Note: the PDK is modified. The flow below ran on IHP SG13G2 with a modified .lib file, in which the cells' delays, pin capacitances and power were randomly rescaled. The results are therefore not those of the original IHP SG13G2. The other PDK files (.lef, .gds, wire RC) are unchanged.

### src/rtl/uart_tx_frame_pkg.sv
// Shared constants for the UART transmit framer.
//   - FSM state encoding (IDLE, START, DATA, PARITY, STOP)
//   - Parity type selection (PAR_EVEN / PAR_ODD)
//   - Serial line levels for idle, start and stop bits
package uart_tx_frame_pkg;

    localparam logic [2:0] ST_IDLE   = 3'd0;
    localparam logic [2:0] ST_START  = 3'd1;
    localparam logic [2:0] ST_DATA   = 3'd2;
    localparam logic [2:0] ST_PARITY = 3'd3;
    localparam logic [2:0] ST_STOP   = 3'd4;

    localparam logic PAR_EVEN = 1'b0;
    localparam logic PAR_ODD  = 1'b1;

    localparam logic IDLE_LVL  = 1'b1;
    localparam logic START_LVL = 1'b0;
    localparam logic STOP_LVL  = 1'b1;

endpackage

### src/rtl/uart_tx_serializer.sv
// Payload shift register plus bit counter for the UART framer.
// Ports:
//   i_clk     bit-rate clock
//   i_rst     synchronous active-high reset (shift register and counter to 0)
//   i_load    load i_data and clear the counter (takes priority over i_shift)
//   i_shift   shift right by one and advance the counter
//   i_data    payload to load
//   o_bit     current LSB of the shift register (next bit to transmit)
//   o_done    counter is on the last payload bit
module uart_tx_serializer #(
    parameter int DATA_WIDTH = 8
) (
    input  logic                  i_clk,
    input  logic                  i_rst,
    input  logic                  i_load,
    input  logic                  i_shift,
    input  logic [DATA_WIDTH-1:0] i_data,
    output logic                  o_bit,
    output logic                  o_done
);

    localparam int CNT_W = (DATA_WIDTH > 1) ? $clog2(DATA_WIDTH) : 1;

    logic [DATA_WIDTH-1:0] shift_q, shift_d;
    logic [CNT_W-1:0]      cnt_q, cnt_d;

    assign o_bit  = shift_q[0];
    assign o_done = (cnt_q == CNT_W'(DATA_WIDTH - 1));

    always_comb begin
        shift_d = shift_q;
        cnt_d   = cnt_q;
        if (i_load) begin
            shift_d = i_data;
            cnt_d   = '0;
        end else if (i_shift) begin
            shift_d = {1'b0, shift_q[DATA_WIDTH-1:1]};
            // Wrap to 0 after the last bit so the counter is clean for the next frame.
            cnt_d   = o_done ? '0 : cnt_q + 1'b1;
        end
    end

    always_ff @(posedge i_clk) begin
        if (i_rst) begin
            shift_q <= '0;
            cnt_q   <= '0;
        end else begin
            shift_q <= shift_d;
            cnt_q   <= cnt_d;
        end
    end

endmodule

### src/rtl/uart_tx_frame.sv
// UART transmit framer, one serial bit per i_clk (the divided bit-rate clock).
// Frame: start (0), DATA_WIDTH payload bits LSB first, optional parity, stop (1).
// Ports:
//   i_clk         bit-rate clock
//   i_rst         synchronous active-high reset; aborts any frame in progress
//   i_data        payload, latched on acceptance
//   i_data_valid  send request
//   i_par_en      1 = append parity bit, latched on acceptance
//   i_par_typ     0 = even, 1 = odd, latched on acceptance
//   o_tx          registered serial line, idles high
//   o_busy        registered, high while a frame is on the line
//
// Handshake: a request is accepted on any clock edge where i_data_valid=1 and
// the FSM is in IDLE or STOP; there is no ready output, so callers wait for
// o_busy=0 or hold valid through the STOP cycle for a gapless next frame.
// Requests in START/DATA/PARITY are dropped, never queued.
//
// o_tx and o_busy are computed from the current state and registered, so the
// line lags the FSM by one clock: valid at edge N -> start bit after edge N+1.
module uart_tx_frame
    import uart_tx_frame_pkg::*;
#(
    parameter int DATA_WIDTH = 8
) (
    input  logic                  i_clk,
    input  logic                  i_rst,
    input  logic [DATA_WIDTH-1:0] i_data,
    input  logic                  i_data_valid,
    input  logic                  i_par_en,
    input  logic                  i_par_typ,
    output logic                  o_tx,
    output logic                  o_busy
);

    logic [2:0] state_q, state_d;
    logic       par_en_q, par_en_d;
    logic       par_bit_q, par_bit_d;
    logic       tx_q, tx_d;
    logic       busy_q, busy_d;

    logic       accept;
    logic       ser_shift;
    logic       ser_bit;
    logic       ser_done;

    uart_tx_serializer #(
        .DATA_WIDTH (DATA_WIDTH)
    ) u_serializer (
        .i_clk   (i_clk),
        .i_rst   (i_rst),
        .i_load  (accept),
        .i_shift (ser_shift),
        .i_data  (i_data),
        .o_bit   (ser_bit),
        .o_done  (ser_done)
    );

    // Next-state logic and acceptance.
    always_comb begin
        state_d   = state_q;
        par_en_d  = par_en_q;
        par_bit_d = par_bit_q;
        accept    = 1'b0;
        ser_shift = 1'b0;

        case (state_q)
            ST_IDLE: begin
                if (i_data_valid) accept = 1'b1;
            end
            ST_START: begin
                state_d = ST_DATA;
            end
            ST_DATA: begin
                ser_shift = 1'b1;
                if (ser_done) state_d = par_en_q ? ST_PARITY : ST_STOP;
            end
            ST_PARITY: begin
                state_d = ST_STOP;
            end
            ST_STOP: begin
                if (i_data_valid) accept = 1'b1;
                else              state_d = ST_IDLE;
            end
            default: begin
                state_d = ST_IDLE;
            end
        endcase

        if (accept) begin
            state_d   = ST_START;
            par_en_d  = i_par_en;
            // Even parity is the XOR of the payload; odd inverts it.
            par_bit_d = (^i_data) ^ (i_par_typ == PAR_ODD);
        end
    end

    // Output mux: line level for the bit belonging to the current state.
    always_comb begin
        tx_d   = IDLE_LVL;
        busy_d = (state_q != ST_IDLE);
        case (state_q)
            ST_START:  tx_d = START_LVL;
            ST_DATA:   tx_d = ser_bit;
            ST_PARITY: tx_d = par_bit_q;
            ST_STOP:   tx_d = STOP_LVL;
            default:   tx_d = IDLE_LVL;
        endcase
    end

    always_ff @(posedge i_clk) begin
        if (i_rst) begin
            state_q   <= ST_IDLE;
            par_en_q  <= 1'b0;
            par_bit_q <= 1'b0;
            tx_q      <= IDLE_LVL;
            busy_q    <= 1'b0;
        end else begin
            state_q   <= state_d;
            par_en_q  <= par_en_d;
            par_bit_q <= par_bit_d;
            tx_q      <= tx_d;
            busy_q    <= busy_d;
        end
    end

    assign o_tx   = tx_q;
    assign o_busy = busy_q;

endmodule
### config.mk
export PLATFORM = ihp-sg13g2
export DESIGN_NAME = uart_tx_frame
export DESIGN_NICKNAME = d
export VERILOG_FILES = /design/src/rtl/uart_tx_frame_pkg.sv /design/src/rtl/uart_tx_serializer.sv /design/src/rtl/uart_tx_frame.sv
export SDC_FILE = /design/constraint.sdc
export NUM_CORES = 1
export LEC_CHECK = 0
export BUFFER_PORTS_ARGS = -buffer_cell sg13g2_buf_2
export CAP_MARGIN = 20
export CORE_UTILIZATION = 25
export DETAILED_ROUTE_END_ITERATION = 8
export LIB_FILES = /design/modified/sg13g2_stdcell_typ_1p20V_25C.lib
export SYNTH_ARGS = -nofsm -noshare
export SYNTH_HDL_FRONTEND = slang
export SYNTH_SLANG_ARGS = --single-unit
export TNS_END_PERCENT = 30
### constraint.sdc
create_clock -name i_clk -period 1.7 [get_ports i_clk]
set_input_delay 0.34 -clock i_clk [delete_from_list [all_inputs] [get_ports i_clk]]
set_output_delay 0.34 -clock i_clk [all_outputs]
set_load 0.03 [all_outputs]
### ihp-sg13g2_excerpts/config.mk
# Some lines of ihp-sg13g2/config.mk
# A value set with ?= is a default, which the design's own settings replace.
export DONT_USE_CELLS += \
sg13g2_lgcp_1 \
sg13g2_sighold \
sg13g2_slgcp_1 \
sg13g2_dfrbp_2
export MIN_ROUTING_LAYER    ?= Metal2
export MAX_ROUTING_LAYER    ?= Metal5
### ihp-sg13g2_excerpts/tech.lef
# Some lines of ihp-sg13g2/lef/sg13g2_tech.lef
LAYER Metal1
  TYPE ROUTING ;
  DIRECTION HORIZONTAL ;
  PITCH 0.42 ;
  WIDTH 0.16 ;
END Metal1
LAYER Metal2
  TYPE ROUTING ;
  DIRECTION VERTICAL ;
  PITCH 0.48 ;
  WIDTH 0.20 ;
END Metal2
LAYER Metal3
  TYPE ROUTING ;
  DIRECTION HORIZONTAL ;
  PITCH 0.42 ;
  WIDTH 0.20 ;
END Metal3
LAYER Metal4
  TYPE ROUTING ;
  DIRECTION VERTICAL ;
  PITCH 0.48 ;
  WIDTH 0.20 ;
END Metal4
LAYER Metal5
  TYPE ROUTING ;
  DIRECTION HORIZONTAL ;
  PITCH 0.42 ;
  WIDTH 0.20 ;
END Metal5
# Some lines of ihp-sg13g2/lef/sg13g2_stdcell.lef
SITE CoreSite
  CLASS CORE ;
  SIZE 0.48 BY 3.78 ;
END CoreSite
### ihp-sg13g2_excerpts/setRC.tcl
# Some lines of ihp-sg13g2/setRC.tcl
# Resistance in kohm and capacitance in pF, per um of wire. Final timing uses extracted values instead.
set_layer_rc -layer Metal2 -resistance 2.53519E-03 -capacitance 1.69121E-04
set_layer_rc -layer Metal3 -resistance 1.54329E-03 -capacitance 1.82832E-04
set_layer_rc -layer Metal4 -resistance 6.31424E-04 -capacitance 1.66454E-04
set_layer_rc -layer Metal5 -resistance 6.84051E-04 -capacitance 8.57431E-05
set_wire_rc -signal -resistance 2.07259E-03 -capacitance 1.73072E-04
set_wire_rc -clock -resistance 2.48603E-03 -capacitance 1.44812E-04
### ihp-sg13g2_excerpts/modified/cells.lib
/* Modified .lib (not the original IHP SG13G2 values) */
/* An excerpt, not the whole library; the values are the modified ones that the flow read. Cells:
   for some kinds of gate, the type with the most instances after synthesis of run 1. It also covers
   part of the worst setup path after synthesis of run 1. Delay tables are given for some arcs of
   that path, cut to the rows and columns near its slews and loads. Of an arc's conditions, only
   those that set its delay on the path are kept. The other tables are samples, cut to their first
   index points. Other cells, attributes and tables are omitted. */
/* /design/modified/sg13g2_stdcell_typ_1p20V_25C.lib (modified) */
library (sg13g2_stdcell_typ_1p20V_25C) {
  delay_model : table_lookup;
  capacitive_load_unit (1,pf);
  leakage_power_unit : "1pW";
  time_unit : "1ns";
  voltage_unit : "1V";
  nom_voltage : 1.2;
  power_lut_template (POWER_7x7ds1) {
    variable_1 : input_transition_time;
    variable_2 : total_output_net_capacitance;
  }
  lu_table_template (TIMING_DELAY_7x7ds1) {
    variable_1 : input_net_transition;
    variable_2 : total_output_net_capacitance;
  }
  power_lut_template (passive_POWER_7x1ds1) {
    variable_1 : input_transition_time;
  }
  cell (sg13g2_a21oi_1) {
    area : 9.072;
    cell_leakage_power : 184.308;
    pin (Y) {
      direction : "output";
      function : "!((A1*A2)+B1)";
      timing () {
        related_pin : "A1";
        timing_sense : negative_unate;
        timing_type : combinational;
        cell_rise (TIMING_DELAY_7x7ds1) {
          index_1 ("0.0186, 0.0966");
          index_2 ("0.001, 0.0234");
          values ( \
            "0.0342444, 0.130453", \
            "0.0530329, 0.154148" \
          );
        }
      }
    }
    pin (A1) {
      direction : "input";
      capacitance : 0.00355643;
      rise_capacitance : 0.00352339;
      fall_capacitance : 0.00358947;
    }
    pin (A2) {
      direction : "input";
      capacitance : 0.0035984;
      rise_capacitance : 0.00365307;
      fall_capacitance : 0.00354373;
    }
    pin (B1) {
      direction : "input";
      capacitance : 0.00339638;
      rise_capacitance : 0.00347958;
      fall_capacitance : 0.00331319;
    }
  }
  cell (sg13g2_and2_1) {
    area : 9.072;
    cell_leakage_power : 324.76;
    pin (X) {
      direction : "output";
      function : "(A*B)";
      timing () {
        related_pin : "A";
        timing_sense : positive_unate;
        timing_type : combinational;
        cell_rise (TIMING_DELAY_7x7ds1) {
          index_1 ("0.0186, 0.0966");
          index_2 ("0.001, 0.0234");
          values ( \
            "0.0669605, 0.136433", \
            "0.0994721, 0.169927" \
          );
        }
      }
    }
    pin (A) {
      direction : "input";
      capacitance : 0.00254256;
      rise_capacitance : 0.00254437;
      fall_capacitance : 0.00254074;
    }
    pin (B) {
      direction : "input";
      capacitance : 0.00253612;
      rise_capacitance : 0.0025895;
      fall_capacitance : 0.00248274;
    }
  }
  cell (sg13g2_buf_16) {
    area : 45.36;
    pin (X) {
      direction : "output";
      function : "A";
      timing () {
        related_pin : "A";
        timing_sense : positive_unate;
        timing_type : combinational;
        cell_rise (TIMING_DELAY_7x7ds1) {
          index_1 ("0.0186, 0.0966, 0.174");
          index_2 ("0.001, 0.3744, 0.624");
          values ( \
            "0.0565293, 0.131241, 0.175743", \
            "0.0945461, 0.170464, 0.214871", \
            "0.119206, 0.19716, 0.241371" \
          );
        }
      }
    }
    pin (A) {
      direction : "input";
      capacitance : 0.0141514;
      rise_capacitance : 0.0143887;
      fall_capacitance : 0.0139141;
    }
  }
  cell (sg13g2_buf_8) {
    area : 23.5872;
    cell_leakage_power : 865.863;
    pin (X) {
      direction : "output";
      function : "A";
      timing () {
        related_pin : "A";
        timing_sense : positive_unate;
        timing_type : combinational;
        cell_rise (TIMING_DELAY_7x7ds1) {
          index_1 ("0.0186, 0.0966");
          index_2 ("0.001, 0.1872, 0.312");
          values ( \
            "0.0564291, 0.129998, 0.174304", \
            "0.0946153, 0.169372, 0.213527" \
          );
        }
      }
    }
    pin (A) {
      direction : "input";
      capacitance : 0.0071096;
      rise_capacitance : 0.00722835;
      fall_capacitance : 0.00699086;
    }
  }
  cell (sg13g2_dfrbpq_1) {
    area : 48.9888;
    cell_leakage_power : 1031.24;
    pin (Q) {
      direction : "output";
      function : "IQ";
      timing () {
        related_pin : "CLK";
        timing_sense : non_unate;
        timing_type : rising_edge;
        cell_rise (TIMING_DELAY_7x7ds1) {
          index_1 ("0.0186, 0.0966, 0.174");
          index_2 ("0.001, 0.0234, 0.039");
          values ( \
            "0.129739, 0.183891, 0.219844", \
            "0.160923, 0.215553, 0.251601", \
            "0.182228, 0.236757, 0.272797" \
          );
        }
      }
    }
    pin (CLK) {
      direction : "input";
      capacitance : 0.00221574;
      rise_capacitance : 0.00237548;
      fall_capacitance : 0.00202938;
      internal_power () {
        rise_power (passive_POWER_7x1ds1) {
          index_1 ("0.0186, 0.0966");
          values ( \
            "0.0148027, 0.0142851" \
          );
        }
      }
    }
    pin (D) {
      direction : "input";
      capacitance : 0.0011357;
      rise_capacitance : 0.00112762;
      fall_capacitance : 0.00114378;
    }
    pin (RESET_B) {
      direction : "input";
      capacitance : 0.00406933;
      rise_capacitance : 0.00407727;
      fall_capacitance : 0.0040627;
    }
    ff (IQ,IQN) {
      clear : "RESET_B'";
      clocked_on : "CLK";
      next_state : "D";
    }
  }
  cell (sg13g2_inv_1) {
    area : 5.4432;
    cell_leakage_power : 126.636;
    pin (Y) {
      direction : "output";
      function : "!(A)";
      timing () {
        related_pin : "A";
        timing_sense : negative_unate;
        timing_type : combinational;
        cell_rise (TIMING_DELAY_7x7ds1) {
          index_1 ("0.0186, 0.0966");
          index_2 ("0.001, 0.0234");
          values ( \
            "0.0113106, 0.0466933", \
            "0.0219084, 0.0700585" \
          );
        }
      }
    }
    pin (A) {
      direction : "input";
      capacitance : 0.0029248;
      rise_capacitance : 0.00297758;
      fall_capacitance : 0.00287202;
    }
  }
  cell (sg13g2_mux2_1) {
    area : 18.144;
    cell_leakage_power : 438.483;
    pin (X) {
      direction : "output";
      function : "(!S*A0)+(S*A1)";
      timing () {
        related_pin : "S";
        timing_sense : negative_unate;
        timing_type : combinational;
        when : "(A0 * !A1)";
        cell_fall (TIMING_DELAY_7x7ds1) {
          index_1 ("0.0186, 0.0966");
          index_2 ("0.001, 0.0234");
          values ( \
            "0.134449, 0.198543", \
            "0.166832, 0.230857" \
          );
        }
      }
    }
    pin (A0) {
      direction : "input";
      capacitance : 0.00278055;
      rise_capacitance : 0.00282301;
      fall_capacitance : 0.00273808;
    }
    pin (A1) {
      direction : "input";
      capacitance : 0.00288461;
      rise_capacitance : 0.0029269;
      fall_capacitance : 0.00284232;
    }
    pin (S) {
      direction : "input";
      capacitance : 0.00505031;
      rise_capacitance : 0.00509659;
      fall_capacitance : 0.00500403;
    }
  }
  cell (sg13g2_nand2_1) {
    area : 7.2576;
    cell_leakage_power : 133.243;
    pin (Y) {
      direction : "output";
      function : "!(A*B)";
      timing () {
        related_pin : "A";
        timing_sense : negative_unate;
        timing_type : combinational;
        cell_rise (TIMING_DELAY_7x7ds1) {
          index_1 ("0.0186, 0.0966, 0.174");
          index_2 ("0.001, 0.0234");
          values ( \
            "0.0233995, 0.0894661", \
            "0.0450168, 0.133398", \
            "0.0558047, 0.168207" \
          );
        }
      }
    }
    pin (A) {
      direction : "input";
      capacitance : 0.00323224;
      rise_capacitance : 0.00327896;
      fall_capacitance : 0.00318553;
    }
    pin (B) {
      direction : "input";
      capacitance : 0.00333549;
      rise_capacitance : 0.00346755;
      fall_capacitance : 0.00320342;
    }
  }
  cell (sg13g2_nor2_1) {
    area : 7.2576;
    cell_leakage_power : 131.019;
    pin (Y) {
      direction : "output";
      function : "!(A+B)";
      timing () {
        related_pin : "B";
        timing_sense : negative_unate;
        timing_type : combinational;
        cell_rise (TIMING_DELAY_7x7ds1) {
          index_1 ("0.0186, 0.0966");
          index_2 ("0.001, 0.0234");
          values ( \
            "0.0280005, 0.132628", \
            "0.0460715, 0.160519" \
          );
        }
      }
      internal_power () {
        related_pin : "B";
        rise_power (POWER_7x7ds1) {
          index_1 ("0.0186, 0.0966");
          index_2 ("0.001, 0.0234");
          values ( \
            "0.00188939, 0.00224278", \
            "0.00181883, 0.00202853" \
          );
        }
      }
    }
    pin (A) {
      direction : "input";
      capacitance : 0.00334475;
      rise_capacitance : 0.0033134;
      fall_capacitance : 0.0033761;
    }
    pin (B) {
      direction : "input";
      capacitance : 0.00321097;
      rise_capacitance : 0.00329205;
      fall_capacitance : 0.00312987;
    }
  }
  cell (sg13g2_nor3_2) {
    area : 16.3296;
    pin (Y) {
      direction : "output";
      function : "!(A+B+C)";
      timing () {
        related_pin : "C";
        timing_sense : negative_unate;
        timing_type : combinational;
        cell_fall (TIMING_DELAY_7x7ds1) {
          index_1 ("0.0186, 0.0966");
          index_2 ("0.001, 0.0468, 0.078");
          values ( \
            "0.0173135, 0.0592807, 0.0865935", \
            "0.0342785, 0.0959542, 0.125516" \
          );
        }
      }
    }
    pin (A) {
      direction : "input";
      capacitance : 0.00633566;
      rise_capacitance : 0.0062633;
      fall_capacitance : 0.00640802;
    }
    pin (B) {
      direction : "input";
      capacitance : 0.00632698;
      rise_capacitance : 0.00632517;
      fall_capacitance : 0.00632878;
    }
    pin (C) {
      direction : "input";
      capacitance : 0.00612904;
      rise_capacitance : 0.00631747;
      fall_capacitance : 0.00594059;
    }
  }
  cell (sg13g2_o21ai_1) {
    area : 9.072;
    cell_leakage_power : 296.338;
    pin (Y) {
      direction : "output";
      function : "!((A1+A2)*B1)";
      timing () {
        related_pin : "A1";
        timing_sense : negative_unate;
        timing_type : combinational;
        cell_rise (TIMING_DELAY_7x7ds1) {
          index_1 ("0.0186, 0.0966");
          index_2 ("0.001, 0.0234, 0.039");
          values ( \
            "0.0461206, 0.154303, 0.228379", \
            "0.0657903, 0.176662, 0.250934" \
          );
        }
      }
    }
    pin (A1) {
      direction : "input";
      capacitance : 0.0032704;
      rise_capacitance : 0.00336025;
      fall_capacitance : 0.00318055;
    }
    pin (A2) {
      direction : "input";
      capacitance : 0.00324038;
      rise_capacitance : 0.00342171;
      fall_capacitance : 0.00305905;
    }
    pin (B1) {
      direction : "input";
      capacitance : 0.00311334;
      rise_capacitance : 0.00320063;
      fall_capacitance : 0.00302605;
    }
  }
  cell (sg13g2_or3_1) {
    area : 12.7008;
    cell_leakage_power : 246.284;
    pin (X) {
      direction : "output";
      function : "(A+B+C)";
      timing () {
        related_pin : "A";
        timing_sense : positive_unate;
        timing_type : combinational;
        cell_rise (TIMING_DELAY_7x7ds1) {
          index_1 ("0.0186, 0.0966");
          index_2 ("0.001, 0.0234, 0.039");
          values ( \
            "0.0477717, 0.0978258, 0.130171", \
            "0.0780271, 0.128373, 0.160689" \
          );
        }
      }
    }
    pin (A) {
      direction : "input";
      capacitance : 0.00228292;
      rise_capacitance : 0.00229223;
      fall_capacitance : 0.00227362;
    }
    pin (B) {
      direction : "input";
      capacitance : 0.00222431;
      rise_capacitance : 0.00225665;
      fall_capacitance : 0.00219197;
    }
    pin (C) {
      direction : "input";
      capacitance : 0.00211471;
      rise_capacitance : 0.00219946;
      fall_capacitance : 0.00202997;
    }
  }
  cell (sg13g2_tiehi) {
    area : 7.2576;
    cell_leakage_power : 121.358;
    pin (L_HI) {
      direction : "output";
      function : "1";
    }
  }
  cell (sg13g2_xnor2_1) {
    area : 14.5152;
    cell_leakage_power : 401.22;
    pin (Y) {
      direction : "output";
      function : "!(A^B)";
      timing () {
        related_pin : "A";
        timing_sense : non_unate;
        timing_type : combinational;
        cell_rise (TIMING_DELAY_7x7ds1) {
          index_1 ("0.0186, 0.0966");
          index_2 ("0.001, 0.0234");
          values ( \
            "0.0467806, 0.160317", \
            "0.0704665, 0.187981" \
          );
        }
      }
      internal_power () {
        related_pin : "B";
        rise_power (POWER_7x7ds1) {
          index_1 ("0.0186, 0.0966, 0.174");
          index_2 ("0.001, 0.0234, 0.039");
          values ( \
            "0.00970469, 0.00966435, 0.00944418", \
            "0.00929331, 0.00948565, 0.00943891", \
            "0.00930012, 0.00950265, 0.00943557" \
          );
        }
      }
    }
    pin (A) {
      direction : "input";
      capacitance : 0.00489096;
      rise_capacitance : 0.00491983;
      fall_capacitance : 0.00486208;
    }
    pin (B) {
      direction : "input";
      capacitance : 0.00442683;
      rise_capacitance : 0.00444536;
      fall_capacitance : 0.0044083;
    }
  }
}
# results with the modified .lib
# The excerpt's cells in the synthesized netlist of run 1

Instances and area:

| cell type        | count | area of all instances (um^2) |
|---|---|---|
| nor2_1           | 21    | 152.4 |
| dfrbpq_1         | 18    | 881.8 |
| xnor2_1          | 8     | 116.1 |
| nand2_1          | 5     | 36.3 |
| buf_8            | 4     | 94.3 |
| mux2_1           | 4     | 72.6 |
| nor3_2           | 4     | 65.3 |
| a21oi_1          | 4     | 36.3 |
| or3_1            | 2     | 25.4 |
| and2_1           | 2     | 18.1 |
| inv_1            | 2     | 10.9 |
| buf_16           | 1     | 45.4 |
| o21ai_1          | 1     | 9.1 |
| tiehi            | 1     | 7.3 |
| other types (12) | 28    | 308.4 |
| all cells        | 105   | 1879.6 |

# Worst setup path after synthesis of run 1, arc by arc

No wires, ideal clock.

Path kind: input to register
Arrival at the input port: 0.3400 ns

Arcs:

| cell type | pins   | edges        | input slew (ns) | fanout | load capacitance (pF) | arc delay (ns) |
|---|---|---|---|---|---|---|
| and2_1    | A -> X | rise -> rise | 0.0000          | 1      | 0.0072                | 0.0785 |
| buf_8     | A -> X | rise -> rise | 0.0437          | 4      | 0.0296                | 0.0801 |
| buf_16    | A -> X | rise -> rise | 0.0296          | 10     | 0.0408                | 0.0699 |
| mux2_1    | S -> X | rise -> fall | 0.0248          | 1      | 0.0031                | 0.1431 |
| nor2_1    | B -> Y | fall -> rise | 0.0345          | 1      | 0.0063                | 0.0570 |
| nor3_2    | C -> Y | rise -> fall | 0.0575          | 1      | 0.0011                | 0.0259 |

Arrival time: 0.7945 ns
Required time: 1.5967 ns
Slack: 0.8022 ns

# results with the modified .lib
==> flow_summary.yaml, run 1 <==
grt:
  antenna_found_initial: 0
  overflow: 0
  grt_start_max_net_pins: 9
  grt_pass1_vias: 731
  grt_pass1_wl_mm: 4.45
  grtUsageTotal_pct: 2.84
clock_tree:
  clk_pin_slew_worst_paths_ps: 40
  postCtsResizedCells: 0
  h-tree-depth: 2
  cts_tree: "done"
  cts.sinks: 18
  holdBufCountCts: 0
  clockBufferDepth: 2
  cts_buffers: 5
  post-cts-setup-buffers: 0
  clk_root_buffer_cell: "buf_4"
  clock_latency_ps: 180
cells_and_area:
  area_growth_pct: 11.9
  nets: 154
  register_area_um2: 882
  n_antenna_cell: 0
  multi_input_area_um2: 826
  nFillCells: 493
  final_cell_mix: "21 x nor2_1, 18 x dfrbpq_1, 18 x tiehi, 16 x buf_2, 9 x nor3_1"
  drive_above_1_share_pct: 20.6
  final_util_pct: 29.3
  final_common_cell: "nor2_1"
die:
  fp.dieH_um: 122
  fp.coreArea_um2: 7190
  taps: 0
  rows: 22
  die_x_um: 122
  start_util_pct: 26.2
  die-area_um2: 14800
  pin_count: 15
sta:
  maxSlewHeadroom_pct: 90.4
  rsz0062_at_grt: "false"
  post-route-min-period_ps: 1080
  fin_tns_setup_ps: 0
  fin_crit_sh_pct: 63.5
  tightest_slew_ps: 240
  fin_skew_ps: 5.00
  setup_viol: 0
  max_freq_mhz: 927
  hold_viol: 0
  finalMaxSlewViolations: 0
  worst_slack_ps: 621
  drv_fanout: 0
routing:
  dr.pass1.iters: 4
  ant_nets: 0
  drc: 0
  top_layer: "Metal4"
  drt_wl_total_mm: 2.67
  wire_per_inst_um: 18.9
  viasPerCell: 5.06
  vias: 713
  metal2_length_mm: 1.25
  metal4_length_um: 28
  wl_metal3_mm: 1.39
  drtIter0Drc: 13
setup_path:
  end_kind: "flip-flop"
  crit_buf_inv: 1
  cpMaxStageDelayCell: "and2_1"
  cpPeakStageDelay_ps: 210
  required_ps: 1790
  arrival_ps: 1170
  critPathMaxFanout: 8
  critPathKind: "flip-flop to flip-flop"
  crit_family: "simple AND/OR/NAND/NOR gates"
  crit_chain: "nor2_2 > and2_1 > buf_1 > mux2_1 > nor2_1 > nor3_2"
  start_kind: "flip-flop"
power:
  p_leak_nw: 670
  peakVddDrop_mv: 1.75
  powerDensity_nw_per_um2: 552
placement:
  dpl.hpwl_mm: 2.02
  place_ws_ps: 489
  place_congestion: 0.488
  port_buffers: 14
synth:
  ys_warn_count: 1
  avgSynthCellArea_um2: 17.9
  synth-seq-cells: 18
  ys_seq_area_share_pct: 46.9
  synth-main-ff-cell: "dfrbpq_1"
  synth.distinct_cells: 26
  synth_area_um2: 1880
  syn_inst: 105
hold_path:
  hold_class: "flip-flop to flip-flop"
run_status:
  status: "complete, no violations"
job:
  drv_cap: 0
## power by group
group | switching [mW] | internal (mW) | total (mW)
Clock | 0.0876 | 0.105 | 0.194
Combinational | 0.0665 | 0.0665 | 0.133
Sequential | 0.0123 | 0.821 | 0.834
## state kept, by name (all words and copies together) (netlist names)
name	flops
o_busy	1
state_q	3
par_en_q	1
u_serializer.cnt_q	3
u_serializer.shift_q	8
o_tx	1
par_bit_q	1
## Yosys cell counts (2+ instances only)
cell,instances,area (µm²)
or3_1,2,25.4
xnor2_1,8,116
buf_1,2,14.5
nand2b_1,2,18.1
nor2_1,21,152
mux2_2,3,59.9
nor3_1,9,81.6
buf_8,4,94.3
nor3_2,4,65.3
nand2_1,5,36.3
mux2_1,4,72.6
nand3_1,3,27.2
a22oi_1,2,21.7
xor2_1,2,29.0
a21oi_1,4,36.3
inv_1,2,10.9
dfrbpq_1,18,882
and2_1,2,18.1
## kinds of logic after synthesis
kind of cell	after synthesis	share of synthesized area [%]
AND/OR/NAND/NOR	52	24.9
flip-flops	18	46.9
XOR/XNOR	10	7.72
buffers and inverters	9	8.78
AO/OA/AOI/OAI	8	4.24
multiplexers	7	7.05
other	1	0.386
## worst register-to-register path: stages, from the launching register on
cell and delay (ps):
dfrbpq_1 200, nor2_2 80, and2_1 210, buf_1 210, mux2_1 190, nor2_1 60
nor3_2 30
## routing by layer
| layer | up-vias | GRT usage [%] |
|---|---|---|
| Metal1 | 416 | - |
| Metal2 | 293 | 6.21 |
| Metal5 | - | 0 |
| Metal3 | 4 | 5.26 |
| Metal4 | 0 | 0 |
## area by class of cell
cell class,instances,area share [%]
Timing Repair Buffer,19,7.77
Inverter,2,0.518
Sequential cell,18,41.9
Multi-Input combinational cell,77,39.3
Tie cell,18,6.21
Clock buffer,7,4.31
## final timing paths
check	from	to	slack, ps	cells past startpoint
max	state_q[1]	u_serializer.shift_q[3]	620	6
max reg2reg	state_q[1]	u_serializer.shift_q[3]	620	6
min reg2reg	state_q[2]	state_q[1]	230	1
min	state_q[2]	state_q[1]	230	1
## metrics by stage
| stage | cell area (µm²) | total power, mW | hold WS [ps] | std cells |
|---|---|---|---|---|
| finish | 2100 | 1.16 | 233 | 141 |
| global route | 2100 | 1.21 | 246 | 141 |
| CTS | 2100 | 1.17 | 234 | 141 |
| detailed placement | 2010 | 0.976 | 224 | 134 |
| global placement | 2010 | 0.976 | 224 | 134 |
| floorplan | 2000 | 0.965 | 207 | 122 |
(Power assumes the default switching activity.)
==> run 2, diff against run 1 <==
Clock period 1.7 ns to 1 ns, I/O delays scaled along.
# results with the modified .lib
==> flow_summary.yaml, run 2 (synthesis results as in run 1) <==
cells_and_area:
  area_growth_pct: 13.2
  nets: 157
  n_antenna_cell: 0
  largest_registers: "u_serializer.shift_q x8, state_q x3, u_serializer.cnt_q x3"
  final_util_pct: 29.6
  final_common_cell: "nor2_1"
  regMostFlops: "u_serializer.shift_q"
  largest_reg_flops: 8
  drive_above_1_share_pct: 21.5
  final_cell_mix: "21 x nor2_1, 18 x buf_2, 18 x dfrbpq_1, 18 x tiehi, 9 x nor3_1"
grt:
  overflow: 0
  antenna_found_initial: 0
  grt_pass1_vias: 769
  grt_pass1_wl_mm: 4.51
  grtUsageTotal_pct: 2.96
  grt_start_max_net_pins: 9
setup_path:
  critPathKind: "flip-flop to flip-flop"
  critPathMaxFanout: 8
  arrival_ps: 1010
  start_kind: "flip-flop"
  end_kind: "flip-flop"
  required_ps: 1090
die:
  start_util_pct: 26.2
  fp.dieH_um: 122
  rows: 22
  fp.coreArea_um2: 7190
  die-area_um2: 14800
  die_x_um: 122
  taps: 0
  pin_count: 15
clock_tree:
  clk_pin_slew_worst_paths_ps: 40
  postCtsResizedCells: 0
  clock_latency_ps: 190
  clk_root_buffer_cell: "buf_4"
  cts_tree: "done"
  cts_buffers: 5
  holdBufCountCts: 0
  post-cts-setup-buffers: 0
  clockBufferDepth: 2
  h-tree-depth: 2
  cts.sinks: 18
power:
  powerDensity_nw_per_um2: 933
  clockPowerShare_pct: 16.8
  p_int_mw: 1.69
  peakVddDrop_mv: 9.09
  p_comb_share_pct: 11.8
  p_sw_share_pct: 14.7
  power_switching_mw: 0.293
  p_leak_nw: 661
  pwr-share-seq_pct: 71.4
sta:
  fin_tns_setup_ps: 0
  fin_crit_sh_pct: 91.9
  drv_fanout: 0
  rsz0062_at_grt: "false"
  post-route-min-period_ps: 919
  holdWs_ps: 170
  tightest_slew_ps: 158
  maxSlewHeadroom_pct: 93.7
  setup_viol: 0
  max_freq_mhz: 1090
  hold_viol: 0
  fin_skew_ps: 3.68
  finalMaxSlewViolations: 0
routing:
  ant_nets: 0
  dr.pass1.iters: 4
  drc: 0
  wire_per_inst_um: 19.7
  vias: 737
  drt_wl_total_mm: 2.83
  drtIter0Drc: 34
  viasPerCell: 5.12
run_status:
  status: "complete, no violations"
placement:
  dpl.hpwl_mm: 2.16
  port_buffers: 14
  place_congestion: 0.486
job:
  drv_cap: 0
hold_path:
  hold_class: "primary input to flip-flop"
==> run 2: worst paths after layout <==
path | from | endpoint | slack (ps) | cells past startpoint
max | state_q[1] | u_serializer.shift_q[3] | 80 | 6
min | i_rst | u_serializer.shift_q[7] | 170 | 2
max reg2reg | state_q[1] | u_serializer.shift_q[3] | 80 | 6
min reg2reg | state_q[2] | state_q[1] | 240 | 1
==> run 2: critical path: stages, from the launching register on <==
cell and delay, ps:
dfrbpq_1 210, nor2_2 80, and2_1 150, buf_2 130
mux2_1 160, nor2_1 70, nor3_2 30
==> run 2: final cells by class <==
class | count | area, µm²
multi-input cells | 77 | 826
fillers | 503 | 5060
flip-flops and latches | 18 | 882
inverters | 2 | 10.9
clock buffers | 7 | 90.7
repair buffers | 22 | 189
tie cells | 18 | 131
==> run 2: per-stage QoR <==
stage	instance area, µm²	worst slack, ps	cells	total power [mW]
after detailed placement	2040	84.2	137	1.67
after global routing	2130	1.66	144	2.06
after floorplan	2000	155	122	1.64
after global placement	2040	96.1	137	1.66
final	2130	81.2	144	1.99
after CTS	2130	71.0	144	2.00
==> run 2: power by group through the flow <==
stage / clock (mW) / combinational, mW / sequential (mW)
floorplan: 0 / 0.212 / 1.43
global placement: 0 / 0.234 / 1.43
detailed placement: 0 / 0.235 / 1.43
CTS: 0.345 / 0.237 / 1.42
global route: 0.381 / 0.263 / 1.42
finish: 0.334 / 0.235 / 1.42
==> run 2: layer usage <==
layer / up-vias / global-route usage (%) / routed length (µm)
Metal1: 422 / - / -
Metal2: 306 / 7.01 / 1470
Metal3: 9 / 5.03 / 1310
Metal4: 0 / 0 / 48
Metal5: - / 0 / 0
==> run 3, diff against run 2 <==
Settings changed: CELL_PAD_IN_SITES_DETAIL_PLACEMENT from default to 0, CELL_PAD_IN_SITES_GLOBAL_PLACEMENT from default to 1, CTS_CLUSTER_SIZE from default to 8, PLACE_DENSITY_LB_ADDON from default to 0.1.
# results with the modified .lib
==> flow_summary.yaml, run 3 (synthesis results as in run 1) <==
die:
  die-area_um2: 14800
  rows: 22
  die_x_um: 122
  start_util_pct: 26.2
  pin_count: 15
  fp.coreArea_um2: 7190
  taps: 0
  fp.dieH_um: 122
routing:
  metal2_length_mm: 1.67
  viasPerCell: 5.24
  ant_nets: 0
  wl_metal3_mm: 1.42
  wire_per_inst_um: 21.3
  drtIter0Drc: 27
  metal4_length_um: 2
  drt_wl_total_mm: 3.09
  drc: 0
  vias: 760
  dr.pass1.iters: 2
clock_tree:
  cts_buffers: 5
  holdBufCountCts: 0
  cts.sinks: 18
  clockBufferDepth: 2
  h-tree-depth: 2
  cts_tree: "done"
  clk_pin_slew_worst_paths_ps: 40
  post-cts-setup-buffers: 0
  clk_root_buffer_cell: "buf_4"
  clock_latency_ps: 190
  postCtsResizedCells: 0
sta:
  hold_viol: 0
  fin_crit_sh_pct: 89.7
  setup_viol: 0
  fin_tns_setup_ps: 0
  post-route-min-period_ps: 897
  rsz0062_at_grt: "false"
  maxSlewHeadroom_pct: 94.1
  tightest_slew_ps: 147
  fin_skew_ps: 4.68
  drv_fanout: 0
  worst_slack_ps: 103
  max_freq_mhz: 1110
  finalMaxSlewViolations: 0
  holdWs_ps: 162
setup_path:
  reg2reg_to: "u_serializer.cnt_q[2]"
  r2r_slack_ps: 100
  r2r.worst_path.cells: 5
  critPathMaxFanout: 8
  end_kind: "flip-flop"
  start_kind: "flip-flop"
  r2r_start: "state_q[1]"
  arrival_ps: 980
  required_ps: 1080
  critPathKind: "flip-flop to flip-flop"
placement:
  placed_area_um2: 2040
  dpl.hpwl_mm: 2.37
  place_ws_ps: 92.1
  port_buffers: 14
  dp_cells: 138
  place_congestion: 0.472
hold_path:
  hold_class: "primary input to flip-flop"
  holdPathEnd: "par_en_q"
  hold_start: "i_par_en"
  hold_depth: 3
cells_and_area:
  area_growth_pct: 13.5
  nets: 158
  final_cell_mix: "21 x nor2_1, 18 x dfrbpq_1, 18 x tiehi, 17 x buf_2, 9 x nor3_1"
  n_antenna_cell: 0
  drive_above_1_share_pct: 20.7
  finalInstanceArea_um2: 2130
  regMostFlops: "u_serializer.shift_q"
  instances_no_fill: 145
  largest_reg_flops: 8
  final_common_cell: "nor2_1"
  largest_registers: "u_serializer.shift_q x8, state_q x3, u_serializer.cnt_q x3"
grt:
  grtUsageTotal_pct: 3.21
  antenna_found_initial: 0
  overflow: 0
  grt_start_max_net_pins: 9
  grt_pass1_vias: 814
  grt_pass1_wl_mm: 4.88
power:
  peakVddDrop_mv: 2.46
  powerDensity_nw_per_um2: 931
  p_leak_nw: 654
run_status:
  status: "complete, no violations"
job:
  drv_cap: 0
run 3: where the power goes:
| group | total (mW) | internal [mW] | switching, mW |
|---|---|---|---|
| Sequential | 1.42 | 1.40 | 0.0228 |
| Combinational | 0.238 | 0.118 | 0.120 |
| Clock | 0.330 | 0.179 | 0.150 |
| Total | 1.99 | 1.69 | 0.293 |
run 3: stage by stage:
step                total power, mW  util (%)
floorplan                      1.64         -
global placement               1.67      28.4
detailed placement             1.67      28.4
CTS                            2.01      29.7
global route                   2.07      29.7
finish                         1.99      29.7
run 3: worst max-delay path: stages (launching register included):
cell and delay (ps):
dfrbpq_1 220, nand2b_1 150, nor2_1 130, nand3_1 120
xor2_1 100, nor3_1 70
run 3: area by class of cell:
type                            count  area (µm²)
Tie cell                           18         131
Inverter                            2        10.9
Multi-Input combinational cell     77         826
Fill cell                         514        5050
Timing Repair Buffer               23         194
Sequential cell                    18         882
Clock buffer                        7        90.7
run 3: worst max-delay path by stage:
stage,from,to,slack [ps]
floorplan,state_q[1],u_serializer.shift_q[0],150
global placement,i_data_valid,u_serializer.shift_q[3],90
detailed placement,i_data_valid,u_serializer.shift_q[0],90
CTS,state_q[1],u_serializer.shift_q[0],90
global route,state_q[1],u_serializer.cnt_q[2],2
finish,state_q[1],u_serializer.cnt_q[2],100
run 3: metal layers:
metal   share of wire, %  vias to the layer above  track usage, %
Metal5                 0                        -               0
Metal4             0.065                        0               0
Metal3                46                        2            5.50
Metal2                54                      332            7.56
Metal1                 -                      426               -
